### src/rtl/wr_ptr_gen_if.sv
// Write-side bus of the async FIFO: request/ack/overflow handshake plus
// the dual-port memory write port and the pointers handed to the
// full-detection stage and the clock-domain crossing.
// WR_LEVEL_EN adds the synchronised read pointer and fill-level signals.
interface wr_ptr_gen_if #(
  parameter int DATA_WIDTH = 8,
  parameter int ADDR_WIDTH = 3
);
  logic                  wr_en;
  logic [DATA_WIDTH-1:0] wr_data;
  logic                  full;
  logic                  ovf_clr;
  logic [ADDR_WIDTH:0]   wr_ptr;
  logic [ADDR_WIDTH:0]   g_wr_ptr;
  logic                  mem_we;
  logic [ADDR_WIDTH-1:0] mem_waddr;
  logic [DATA_WIDTH-1:0] mem_wdata;
  logic                  wr_ack;
  logic                  overflow;
`ifdef WR_LEVEL_EN
  logic [ADDR_WIDTH:0]   sync_b_rd_ptr;
  logic [ADDR_WIDTH:0]   wr_level;
  logic                  almost_full;
`endif

  // Pointer generator side
  modport slave (
    input  wr_en, wr_data, full, ovf_clr,
`ifdef WR_LEVEL_EN
    input  sync_b_rd_ptr,
    output wr_level, almost_full,
`endif
    output wr_ptr, g_wr_ptr, mem_we, mem_waddr, mem_wdata, wr_ack, overflow
  );

  // Requester / surrounding FIFO side
  modport master (
    output wr_en, wr_data, full, ovf_clr,
`ifdef WR_LEVEL_EN
    output sync_b_rd_ptr,
    input  wr_level, almost_full,
`endif
    input  wr_ptr, g_wr_ptr, mem_we, mem_waddr, mem_wdata, wr_ack, overflow
  );
endinterface

### src/rtl/wr_ptr_gen.sv
// Write-side pointer generator of the asynchronous FIFO (clk_A domain).
// Qualifies write requests against full, drives the memory write port,
// and advances the binary and registered Gray write pointers.
// Optional macro WR_LEVEL_EN adds registered fill level and almost_full.
module wr_ptr_gen #(
  parameter int DATA_WIDTH = 8,
  parameter int ADDR_WIDTH = 3,
  parameter int AF_THRESH  = (1 << ADDR_WIDTH) - 2
) (
  input  logic         clk_A,
  input  logic         rst,
  wr_ptr_gen_if.slave  bus
);
  localparam int DEPTH = 1 << ADDR_WIDTH;

  // A threshold outside 0..DEPTH could never (or always) assert almost_full
  if (AF_THRESH < 0 || AF_THRESH > DEPTH) begin : g_bad_thresh
    $error("wr_ptr_gen: AF_THRESH out of range 0..DEPTH");
  end

  logic                accept;
  logic                reject;
  logic [ADDR_WIDTH:0] ptr_q;
  logic [ADDR_WIDTH:0] gray_q;
  logic [ADDR_WIDTH:0] ptr_inc;
  logic [ADDR_WIDTH:0] ptr_next;
  logic                ack_q;
  logic                ovf_q;

  // Write qualification; rst gating keeps mem_we low throughout reset
  always_comb begin
    accept   = bus.wr_en & ~bus.full & rst;
    reject   = bus.wr_en & bus.full;
    ptr_inc  = ptr_q + 1'b1;
    ptr_next = accept ? ptr_inc : ptr_q;
  end

  // Pointers and ack; Gray is derived from the next binary value and
  // registered so the crossing signal never glitches
  always_ff @(posedge clk_A or negedge rst) begin
    if (!rst) begin
      ptr_q  <= '0;
      gray_q <= '0;
      ack_q  <= 1'b0;
    end else begin
      ack_q <= accept;
      if (accept) begin
        ptr_q  <= ptr_inc;
        gray_q <= ptr_inc ^ (ptr_inc >> 1);
      end
    end
  end

  // Sticky overflow: a rejected write wins over a simultaneous clear
  always_ff @(posedge clk_A or negedge rst) begin
    if (!rst) begin
      ovf_q <= 1'b0;
    end else if (reject) begin
      ovf_q <= 1'b1;
    end else if (bus.ovf_clr) begin
      ovf_q <= 1'b0;
    end
  end

`ifdef WR_LEVEL_EN
  logic [ADDR_WIDTH:0] level_next;
  logic [ADDR_WIDTH:0] level_q;
  logic                af_q;

  // Fill level against the synchronised read pointer (pessimistic)
  always_comb begin
    level_next = ptr_next - bus.sync_b_rd_ptr;
  end

  // Registered level and almost-full flag
  always_ff @(posedge clk_A or negedge rst) begin
    if (!rst) begin
      level_q <= '0;
      af_q    <= 1'b0;
    end else begin
      level_q <= level_next;
      af_q    <= (int'(level_next) >= AF_THRESH);
    end
  end

  assign bus.wr_level    = level_q;
  assign bus.almost_full = af_q;
`endif

  assign bus.mem_we    = accept;
  assign bus.mem_waddr = ptr_q[ADDR_WIDTH-1:0];
  assign bus.mem_wdata = bus.wr_data;
  assign bus.wr_ptr    = ptr_q;
  assign bus.g_wr_ptr  = gray_q;
  assign bus.wr_ack    = ack_q;
  assign bus.overflow  = ovf_q;
endmodule
### src/flat_wrapper.sv
// flat-port wrapper written by rule: the top's interface ports become plain ports
module wr_ptr_gen_flat 
#(
  parameter int DATA_WIDTH = 8,
  parameter int ADDR_WIDTH = 3,
  parameter int AF_THRESH  = (1 << ADDR_WIDTH) - 2
)
  (clk_A, rst, bus_wr_en, bus_wr_data, bus_full, bus_ovf_clr, bus_wr_ptr, bus_g_wr_ptr, bus_mem_we, bus_mem_waddr, bus_mem_wdata, bus_wr_ack, bus_overflow);
  wr_ptr_gen_if #(.DATA_WIDTH(DATA_WIDTH), .ADDR_WIDTH(ADDR_WIDTH)) bus_i ();
  input  logic clk_A;
  input  logic rst;
  input wire logic [$bits(bus_i.wr_en)-1:0] bus_wr_en;
  input wire logic [$bits(bus_i.wr_data)-1:0] bus_wr_data;
  input wire logic [$bits(bus_i.full)-1:0] bus_full;
  input wire logic [$bits(bus_i.ovf_clr)-1:0] bus_ovf_clr;
  output wire logic [$bits(bus_i.wr_ptr)-1:0] bus_wr_ptr;
  output wire logic [$bits(bus_i.g_wr_ptr)-1:0] bus_g_wr_ptr;
  output wire logic [$bits(bus_i.mem_we)-1:0] bus_mem_we;
  output wire logic [$bits(bus_i.mem_waddr)-1:0] bus_mem_waddr;
  output wire logic [$bits(bus_i.mem_wdata)-1:0] bus_mem_wdata;
  output wire logic [$bits(bus_i.wr_ack)-1:0] bus_wr_ack;
  output wire logic [$bits(bus_i.overflow)-1:0] bus_overflow;
  assign bus_i.wr_en = bus_wr_en;
  assign bus_i.wr_data = bus_wr_data;
  assign bus_i.full = bus_full;
  assign bus_i.ovf_clr = bus_ovf_clr;
  assign bus_wr_ptr = bus_i.wr_ptr;
  assign bus_g_wr_ptr = bus_i.g_wr_ptr;
  assign bus_mem_we = bus_i.mem_we;
  assign bus_mem_waddr = bus_i.mem_waddr;
  assign bus_mem_wdata = bus_i.mem_wdata;
  assign bus_wr_ack = bus_i.wr_ack;
  assign bus_overflow = bus_i.overflow;
  wr_ptr_gen #(.DATA_WIDTH(DATA_WIDTH), .ADDR_WIDTH(ADDR_WIDTH), .AF_THRESH(AF_THRESH)) u_core (.clk_A(clk_A), .rst(rst), .bus(bus_i));
endmodule
### config.mk
export PLATFORM = ihp-sg13g2
export DESIGN_NAME = wr_ptr_gen_flat
export DESIGN_NICKNAME = d
export VERILOG_FILES = /design/src/rtl/wr_ptr_gen_if.sv /design/src/rtl/wr_ptr_gen.sv /design/src/flat_wrapper.sv
export SDC_FILE = /design/constraint.sdc
export NUM_CORES = 1
export LEC_CHECK = 0
export ABC_CLOCK_PERIOD_IN_PS = 1000
export BUFFER_PORTS_ARGS = -buffer_cell sg13g2_buf_2
export CAP_MARGIN = 20
export CORE_AREA = 17 17 80 83
export DETAILED_ROUTE_END_ITERATION = 10
export DIE_AREA = 0 0 97 100
export PLACE_DENSITY_LB_ADDON = 0.15
export RECOVER_POWER = 25
export SYNTH_ARGS = -nofsm -noshare
export SYNTH_HDL_FRONTEND = slang
export SYNTH_SLANG_ARGS = --single-unit
### constraint.sdc
create_clock -name clk_A -period 1 [get_ports clk_A]
set_input_delay 0.2 -clock clk_A [delete_from_list [all_inputs] [get_ports clk_A]]
set_output_delay 0.2 -clock clk_A [all_outputs]
set_load 0.01 [all_outputs]
==> flow_metrics.env, run 1 <==
export IMPL_status="finished, final reports clean"
export IMPL_ir_drop_v=0.00768
export IMPL_grtUsageTotal_pct=2.51
export IMPL_grt_pass1_vias=318
export IMPL_crit_type="in2out"
export IMPL_antenna_found_initial=0
export IMPL_antenna_cells=0
export IMPL_syn_area_um2=784
export IMPL_clock_path_buffers=2
export IMPL_skew_ns=0.00273
export IMPL_wirelength_um=1420
export IMPL_core_mm2=0.00377
export IMPL_post_dp_cell_area_um2=867
export IMPL_overflow=0
export IMPL_hold_class="in2async"
export IMPL_drc=0
export IMPL_numCtsBuffers=3
export IMPL_finalSetupViolations=0
export IMPL_ioPinCount=35
export IMPL_internal_power_uw=914
export IMPL_die_area_mm2=0.00970
export IMPL_critPathTopFamily="buffers and inverters"
export IMPL_syn_to_final_growth_pct=14.6
export IMPL_first_iter_violations=10
export IMPL_post_cts_resized=0
export IMPL_clock_latency_ns=0.16
export IMPL_hpwlAfterDp_um=1200
export IMPL_synth_distinct_cells=14
export IMPL_rsz0062_at_grt="false"
export IMPL_critPathCaptureType="output port"
export IMPL_drv_fanout=0
export IMPL_num_tap_cells=0
export IMPL_ys_seq_area_share_pct=56.3
export IMPL_die_h_um=100
export IMPL_yosys_warnings=1
export IMPL_crit_chain="buf_1 -> nand3b_1 -> inv_1 -> buf_2"
export IMPL_avgSynthCellArea_um2=16.7
export IMPL_ys_ff_latch=9
export IMPL_min_period_ns=0.819
export IMPL_drive_gt1_share_pct=37.3
export IMPL_grt_pass1_wl_um=2380
export IMPL_chipWidth_um=97
export IMPL_required_ns=0.80
export IMPL_leakagePower_uw=0.183
export IMPL_p_comb_share_pct=28.6
export IMPL_finalCritPeriodShare_pct=81.9
export IMPL_grt_max_degree=9
export IMPL_tns_ns=0
export IMPL_reg2reg_slack_ns=0.26
export IMPL_fin_util_pct=23.8
export IMPL_dr_pass1_iters=2
export IMPL_worst_setup_path_start_kind="primary input"
export IMPL_drt_antenna_violating_nets=0
export IMPL_cp_arrival_ns=0.62
export IMPL_portBuffers=18
export IMPL_r2r_end="u_core.bus.wr_ptr[3]$_DFFE_PN0P_"
export IMPL_fin_total_pwr_uw=1250
export IMPL_p_sw_share_pct=26.8
export IMPL_vias=275
export IMPL_path_depth=4
export IMPL_synth_cells=47
export IMPL_max_slew_margin_rel_pct=91.2
export IMPL_synth_nets=60
export IMPL_max_freq_mhz=1220
export IMPL_placementRows=16
export IMPL_fin_nets=73
export IMPL_cts_root_buf="buf_2"
export IMPL_start_util_pct=20.8
export IMPL_power_frac_clock_pct=11.2
export IMPL_finalInstanceArea_um2=898
export IMPL_avgViaCountPerCell=4.66
export IMPL_drv_cap=0
export IMPL_cp_endpoint="bus_mem_we"
export IMPL_r2r_start="u_core.bus.wr_ptr[1]$_DFFE_PN0P_"
export IMPL_critPathLaunch="rst"
export IMPL_cts_htree_levels=1
export IMPL_cts_setup_buffers=0
export IMPL_path_clk_slew_ns=0.06
export IMPL_critPathBufInv=3
export IMPL_maxSlewViolCount=0
export IMPL_place_congestion=0.476
export IMPL_max_stage_delay_ns=0.18
export IMPL_reg2reg_depth=3
export IMPL_switchingPower_uw=334
export IMPL_place_ws_ns=0.135
export IMPL_hold_viol=0
export IMPL_hold_buffers=0
export IMPL_cts_tree="built"
export IMPL_p_per_area_mw_per_mm2=1390
export IMPL_setup_ws_ns=0.181
export IMPL_crit_fanout=4
export IMPL_pwr_share_seq_pct=60.3
export IMPL_clock_sinks=9
export IMPL_critPathSlowestCell="nand3b_1"
export IMPL_post_drt_wl_per_cell_um=24.1
export IMPL_worst_pin_slew_ns=0.220
-- power groups by stage --
stage	registers, µW	logic, µW	clock network (µW)
after detailed placement	766	370	0
final	753	357	139
after floorplan	772	197	0
after global routing	778	416	163
after global placement	765	374	0
after CTS	758	371	144
-- worst min path at each step --
| stage | depth (start not counted) | startpoint | to | slack [ns] |
|---|---|---|---|---|
| 4_1_cts | 1 | rst | u_core.bus.overflow$_DFFE_PN0P_ | 0.21 |
| 3_5_place_dp | 2 | u_core.bus.g_wr_ptr[0]$_DFFE_PN0P_ | u_core.bus.g_wr_ptr[0]$_DFFE_PN0P_ | 0.28 |
| 3_3_place_gp | 2 | u_core.bus.g_wr_ptr[1]$_DFFE_PN0P_ | u_core.bus.g_wr_ptr[1]$_DFFE_PN0P_ | 0.27 |
| 5_1_grt | 1 | rst | u_core.bus.overflow$_DFFE_PN0P_ | 0.23 |
| 2_1_floorplan | 2 | u_core.bus.g_wr_ptr[1]$_DFFE_PN0P_ | u_core.bus.g_wr_ptr[1]$_DFFE_PN0P_ | 0.29 |
| 6_report | 1 | rst | u_core.bus.overflow$_DFFE_PN0P_ | 0.23 |
-- final cells by class --
cell class,count,area (µm²)
Clock buffer,3,27.2
Clock inverter,1,5.44
Fill cell,273,2880
Inverter,5,27.2
Multi-Input combinational cell,20,214
Sequential cell,9,441
Timing Repair Buffer,21,183
-- layer usage --
metal	vias to the layer above	GRT usage, %	share of wire, %	routed length [µm]
Metal1	164	-	-	-
Metal2	111	6.82	58	830
Metal3	0	3.65	42	593
Metal4	0	0.0533	0	0
Metal5	-	0	0	0
-- registers in the layout, summed over array words and instances (netlist names) --
name,count
u_core.bus.wr_ptr,4
u_core.bus.overflow,1
u_core.bus.g_wr_ptr,3
u_core.bus.wr_ack,1
-- placed cells by master (no fill, tap or decap) --
cell / count
a21oi_1: 1
xnor2_1: 3
buf_1: 4
a22oi_1: 1
nor2_2: 2
nand3b_1: 1
inv_1: 6
nor3_1: 1
nand2_1: 4
o21ai_1: 3
nor2_1: 1
buf_2: 20
xor2_1: 3
dfrbpq_1: 9
-- Yosys cell counts (all sizes together) --
| library cell | count | area share (%) |
|---|---|---|
| nor2 | 3 | 3.7 |
| a22oi | 1 | 1.4 |
| dfrbpq | 9 | 56 |
| buf | 13 | 13 |
| xor2 | 3 | 5.6 |
| nand3b | 1 | 1.6 |
| xnor2 | 3 | 5.6 |
| nand2 | 4 | 3.7 |
| nor3 | 1 | 1.2 |
| a21oi | 1 | 1.2 |
| o21ai | 3 | 3.5 |
| inv | 5 | 3.5 |
-- stage by stage --
stage          hold slack, ns  std cells
2_1_floorplan           0.287         47
3_3_place_gp            0.272         55
3_5_place_dp            0.276         55
4_1_cts                 0.209         59
5_1_grt                 0.227         59
6_report                0.232         59
-- kinds of logic after synthesis --
logic type | after synthesis | share of synthesized area [%]
buffers and inverters | 18 | 16.4
AND/OR/NAND/NOR | 9 | 10.2
XOR/XNOR | 6 | 11.1
AO/OA/AOI/OAI | 5 | 6.01
flip-flops | 9 | 56.3
Note: power is estimated with default switching activity, not from simulation.
==> inputs of run 2 (changes only) <==
--- a/config.mk
+++ b/config.mk
@@ -5,7 +5,7 @@
 export SDC_FILE = /design/constraint.sdc
 export NUM_CORES = 1
 export LEC_CHECK = 0
-export ABC_CLOCK_PERIOD_IN_PS = 1000
+export ABC_CLOCK_PERIOD_IN_PS = 800
 export BUFFER_PORTS_ARGS = -buffer_cell sg13g2_buf_2
 export CAP_MARGIN = 20
 export CORE_AREA = 17 17 80 83
==> constraint.sdc (replaced) <==
create_clock -name clk_A -period 0.8 [get_ports clk_A]
set_input_delay 0.16 -clock clk_A [delete_from_list [all_inputs] [get_ports clk_A]]
set_output_delay 0.16 -clock clk_A [all_outputs]
set_load 0.01 [all_outputs]
==> flow_metrics.env, run 2 (same netlist as run 1, synthesis figures left out) <==
export IMPL_status="finished, final reports clean"
export IMPL_chipWidth_um=97
export IMPL_fin_nets=78
export IMPL_fin_total_pwr_uw=1600
export IMPL_critPathCaptureType="output port"
export IMPL_hold_buffers=0
export IMPL_finalInstanceArea_um2=943
export IMPL_dp_cells=58
export IMPL_cts_htree_levels=1
export IMPL_cp_arrival_ns=0.57
export IMPL_die_h_um=100
export IMPL_hold_depth=3
export IMPL_place_ws_ns=-0.0323
export IMPL_reg2reg_slack_ns=0.11
export IMPL_post_drt_wl_per_cell_um=22.0
export IMPL_grt_max_degree=9
export IMPL_place_congestion=0.478
export IMPL_grt_pass1_vias=324
export IMPL_numCtsBuffers=3
export IMPL_antenna_cells=0
export IMPL_core_mm2=0.00377
export IMPL_path_clk_slew_ns=0.06
export IMPL_die_area_mm2=0.00970
export IMPL_layout_cells_non_filler=64
export IMPL_cts_root_buf="buf_2"
export IMPL_worst_pin_slew_ns=0.218
export IMPL_cts_tree="built"
export IMPL_syn_to_final_growth_pct=20.4
export IMPL_vias=300
export IMPL_skew_ns=0.00559
export IMPL_min_from="bus_full"
export IMPL_final_cell_mix="buf_2, dfrbpq_1, inv_1, buf_1, nand2_1"
export IMPL_hold_viol=0
export IMPL_fillers=276
export IMPL_largest_reg_flops=4
export IMPL_hpwlAfterDp_um=1140
export IMPL_crit_type="reg2out"
export IMPL_drive_gt1_share_pct=42.2
export IMPL_clock_path_buffers=2
export IMPL_hold_class="in2reg"
export IMPL_rsz0062_at_grt="false"
export IMPL_finalSetupViolations=0
export IMPL_antenna_found_initial=0
export IMPL_crit_fanout=4
export IMPL_p_per_area_mw_per_mm2=1700
export IMPL_reg2reg_depth=3
export IMPL_hold_worst_slack_ns=0.195
export IMPL_start_util_pct=20.8
export IMPL_wirelength_um=1410
export IMPL_num_tap_cells=0
export IMPL_avgViaCountPerCell=4.69
export IMPL_leakagePower_uw=0.178
export IMPL_finalCritPeriodShare_pct=91.9
export IMPL_clock_latency_ns=0.16
export IMPL_drv_fanout=0
export IMPL_drt_antenna_violating_nets=0
export IMPL_min_period_ns=0.735
export IMPL_max_freq_mhz=1360
export IMPL_grt_pass1_wl_um=2250
export IMPL_placementRows=16
export IMPL_overflow=0
export IMPL_grtUsageTotal_pct=2.41
export IMPL_worst_setup_path_start_kind="register"
export IMPL_ioPinCount=35
export IMPL_drc=0
export IMPL_setup_ws_ns=0.0652
export IMPL_required_ns=0.64
export IMPL_portBuffers=18
export IMPL_final_common_cell="buf_2"
export IMPL_min_to="u_core.bus.overflow$_DFFE_PN0P_"
export IMPL_dr_pass1_iters=2
export IMPL_r2r_end="u_core.bus.wr_ptr[3]$_DFFE_PN0P_"
export IMPL_r2r_start="u_core.bus.wr_ptr[2]$_DFFE_PN0P_"
export IMPL_clock_sinks=9
export IMPL_post_dp_cell_area_um2=891
export IMPL_max_slew_margin_rel_pct=91.3
export IMPL_first_iter_violations=2
export IMPL_drv_cap=0
export IMPL_ir_drop_v=0.00444
export IMPL_maxSlewViolCount=0
[run 2: cell count changes in the layout (fill, tap and decap cells not counted)]
cell	delta
buf_1	+1
buf_2	+4
dfrbpq_1	-1
dfrbpq_2	+1
[run 2: worst max path at each step]
stage	from	end	slack, ns	cells after the start
5_1_grt	bus_full	bus_mem_we	0.009	4
6_report	u_core.bus.wr_ptr[0]$_DFFE_PN0P_	bus_wr_ptr[0]	0.07	2
3_5_place_dp	bus_full	u_core.bus.wr_ptr[1]$_DFFE_PN0P_	-0.03	5
3_3_place_gp	bus_full	u_core.bus.wr_ptr[3]$_DFFE_PN0P_	0.01	4
2_1_floorplan	u_core.bus.wr_ptr[1]$_DFFE_PN0P_	u_core.bus.wr_ptr[3]$_DFFE_PN0P_	0.11	3
4_1_cts	u_core.bus.wr_ptr[1]$_DFFE_PN0P_	bus_mem_waddr[1]	0.01	2
[run 2: final cells by class]
cell class	instances	area, µm²	area share, %
Sequential cell	9	443	46.9
Timing Repair Buffer	26	227	24.0
Multi-Input combinational cell	20	214	22.7
Clock buffer	3	27.2	2.88
Inverter	5	27.2	2.88
Clock inverter	1	5.44	0.577
[run 2: metal layers]
metal / GRT usage, % / wire, µm / vias up
Metal3: 3.84 / 621 / 0
Metal1: - / - / 175
Metal5: 0 / 0 / -
Metal4: 0.0533 / 0 / 0
Metal2: 6.07 / 785 / 125
[run 2: per-stage QoR]
step                      util [%]  TNS (ns)
after CTS                     24.5         0
after global routing          25.0         0
after floorplan                  -         0
after global placement        23.6         0
final                         25.0         0
after detailed placement      23.6    -0.104
[run 2: critical path: stages (launching register included)]
cell and delay (ns):
dfrbpq_1 0.22, buf_2 0.11, buf_2 0.09
[run 2: report_power, final]
| group | switching (µW) | internal (µW) | total (µW) |
|---|---|---|---|
| Clock | 99.0 | 78.3 | 177 |
| Combinational | 249 | 262 | 511 |
| Sequential | 78.0 | 836 | 914 |
| Total | 426 | 1180 | 1600 |
[run 2: what timing repair did]
| action | CTS | global route |
|---|---|---|
| gates resized for setup | 0 | 3 |
| setup buffers | 0 | 2 |
| setup endpoints to repair | 0 | 5 |
==> inputs of run 3 (changes only) <==
--- a/config.mk
+++ b/config.mk
@@ -9,6 +9,7 @@
 export BUFFER_PORTS_ARGS = -buffer_cell sg13g2_buf_2
 export CAP_MARGIN = 20
 export CORE_AREA = 17 17 80 83
+export CTS_BUF_LIST = sg13g2_buf_16
 export DETAILED_ROUTE_END_ITERATION = 10
 export DIE_AREA = 0 0 97 100
 export PLACE_DENSITY_LB_ADDON = 0.15
==> flow_metrics.env, run 3 (same netlist as run 1, synthesis figures left out) <==
export IMPL_die_h_um=100
export IMPL_hold_class="in2reg"
export IMPL_final_common_cell="buf_2"
export IMPL_grt_max_degree=9
export IMPL_r2r_end="u_core.bus.wr_ptr[3]$_DFFE_PN0P_"
export IMPL_cp_arrival_ns=0.56
export IMPL_grt_pass1_vias=324
export IMPL_dr_pass1_iters=2
export IMPL_reg2reg_depth=3
export IMPL_wl_metal3_um=621
export IMPL_hold_buffers=0
export IMPL_path_clk_slew_ns=0.02
export IMPL_hpwlAfterDp_um=1140
export IMPL_first_iter_violations=4
export IMPL_place_congestion=0.478
export IMPL_rsz0062_at_grt="true"
export IMPL_wirelength_um=1400
export IMPL_maxSlewViolCount=0
export IMPL_dp_cells=58
export IMPL_die_area_mm2=0.00970
export IMPL_route_metal4_wl_um=3
export IMPL_syn_to_final_growth_pct=36.3
export IMPL_clock_sinks=9
export IMPL_post_drt_wl_per_cell_um=22.6
export IMPL_reg2reg_slack_ns=0.12
export IMPL_antenna_found_initial=0
export IMPL_antenna_cells=0
export IMPL_numCtsBuffers=3
export IMPL_worst_setup_path_start_kind="primary input"
export IMPL_wl_metal2_um=776
export IMPL_clock_latency_ns=0.12
export IMPL_critPathCaptureType="output port"
export IMPL_finalSetupViolations=0
export IMPL_drt_antenna_violating_nets=0
export IMPL_crit_type="in2out"
export IMPL_crit_fanout=4
export IMPL_drv_cap=0
export IMPL_min_to="u_core.bus.overflow$_DFFE_PN0P_"
export IMPL_min_from="bus_full"
export IMPL_grt_pass1_wl_um=2230
export IMPL_drive_gt1_share_pct=38.7
export IMPL_cts_htree_levels=1
export IMPL_final_cell_mix="buf_2, dfrbpq_1, inv_1, buf_1"
export IMPL_hold_depth=3
export IMPL_avgViaCountPerCell=4.85
export IMPL_clock_path_buffers=2
export IMPL_num_tap_cells=0
export IMPL_overflow=0
export IMPL_fin_nets=76
export IMPL_layout_cells_non_filler=62
export IMPL_r2r_start="u_core.bus.wr_ptr[2]$_DFFE_PN0P_"
export IMPL_largest_reg_flops=4
export IMPL_vias=301
export IMPL_max_freq_mhz=1390
export IMPL_drv_fanout=0
export IMPL_skew_ns=0.000860
export IMPL_min_period_ns=0.721
export IMPL_leakagePower_uw=0.175
export IMPL_hold_viol=0
export IMPL_placementRows=16
export IMPL_chipWidth_um=97
export IMPL_max_slew_margin_rel_pct=91.3
export IMPL_cts_tree="built"
export IMPL_drc=0
export IMPL_ioPinCount=35
export IMPL_hold_worst_slack_ns=0.231
export IMPL_finalCritPeriodShare_pct=90.1
export IMPL_portBuffers=18
export IMPL_routed_top_layer="Metal4"
export IMPL_fillers=265
export IMPL_status="finished, final reports clean"
export IMPL_required_ns=0.64
export IMPL_core_mm2=0.00377
export IMPL_ir_drop_v=0.00782
export IMPL_cts_root_buf="buf_16"
export IMPL_start_util_pct=20.8
export IMPL_p_per_area_mw_per_mm2=1980
export IMPL_grtUsageTotal_pct=2.34
export IMPL_worst_pin_slew_ns=0.219
## run 3: cell types whose count changed in the layout (fill, tap and decap cells not counted), sizes merged
cell,delta
buf,-2
## run 3: stage by stage
step	power, µW	area, µm²	setup slack [ns]	utilization, %	TNS (ns)
after floorplan	1210	784	0.115	-	0
after global placement	1440	891	0.0134	23.6	0
after detailed placement	1440	891	-0.0323	23.6	-0.104
after CTS	2140	1030	0.0396	27.4	0
after global routing	2230	1070	-0.000321	28.3	-0.000321
final	2120	1070	0.0791	28.3	0
## run 3: how the worst max path moves through the flow
| stage | to | slack [ns] | cells after the start | from |
|---|---|---|---|---|
| floorplan | u_core.bus.wr_ptr[3]$_DFFE_PN0P_ | 0.11 | 3 | u_core.bus.wr_ptr[1]$_DFFE_PN0P_ |
| global placement | u_core.bus.wr_ptr[3]$_DFFE_PN0P_ | 0.01 | 4 | bus_full |
| detailed placement | u_core.bus.wr_ptr[1]$_DFFE_PN0P_ | -0.03 | 5 | bus_full |
| CTS | bus_mem_we | 0.04 | 4 | bus_full |
| global route | bus_mem_we | -0.0003 | 4 | bus_full |
| finish | bus_mem_we | 0.08 | 4 | bus_full |
## run 3: area by class of cell
cell class | count | area (µm²) | share of cell area [%]
clock buffers | 3 | 136 | 12.7
clock inverters | 1 | 5.44 | 0.509
inverters | 5 | 27.2 | 2.55
multi-input cells | 20 | 214 | 20.0
flip-flops and latches | 9 | 441 | 41.3
repair buffers | 24 | 245 | 22.9
## run 3: critical path, stage by stage
cell and delay [ns]:
buf_16 0.06, nand3b_1 0.17, inv_1 0.08, buf_2 0.10
## run 3: what timing repair did
item,CTS,global route
setup buffers,0,0
gates resized for setup,0,2
setup endpoints to repair,0,1
hold endpoints to repair,0,0
## run 3: metal layers
metal / GRT usage (%) / up-vias
Metal5: 0 / -
Metal4: 0.0533 / 0
Metal3: 3.61 / 2
Metal2: 6.07 / 126
Metal1: - / 173
## run 3: where the power goes
part           switching (µW)  total [µW]  internal (µW)
logic                     248         506            258
registers                78.1         916            837
clock network             148         697            548
total                     475        2120           1640
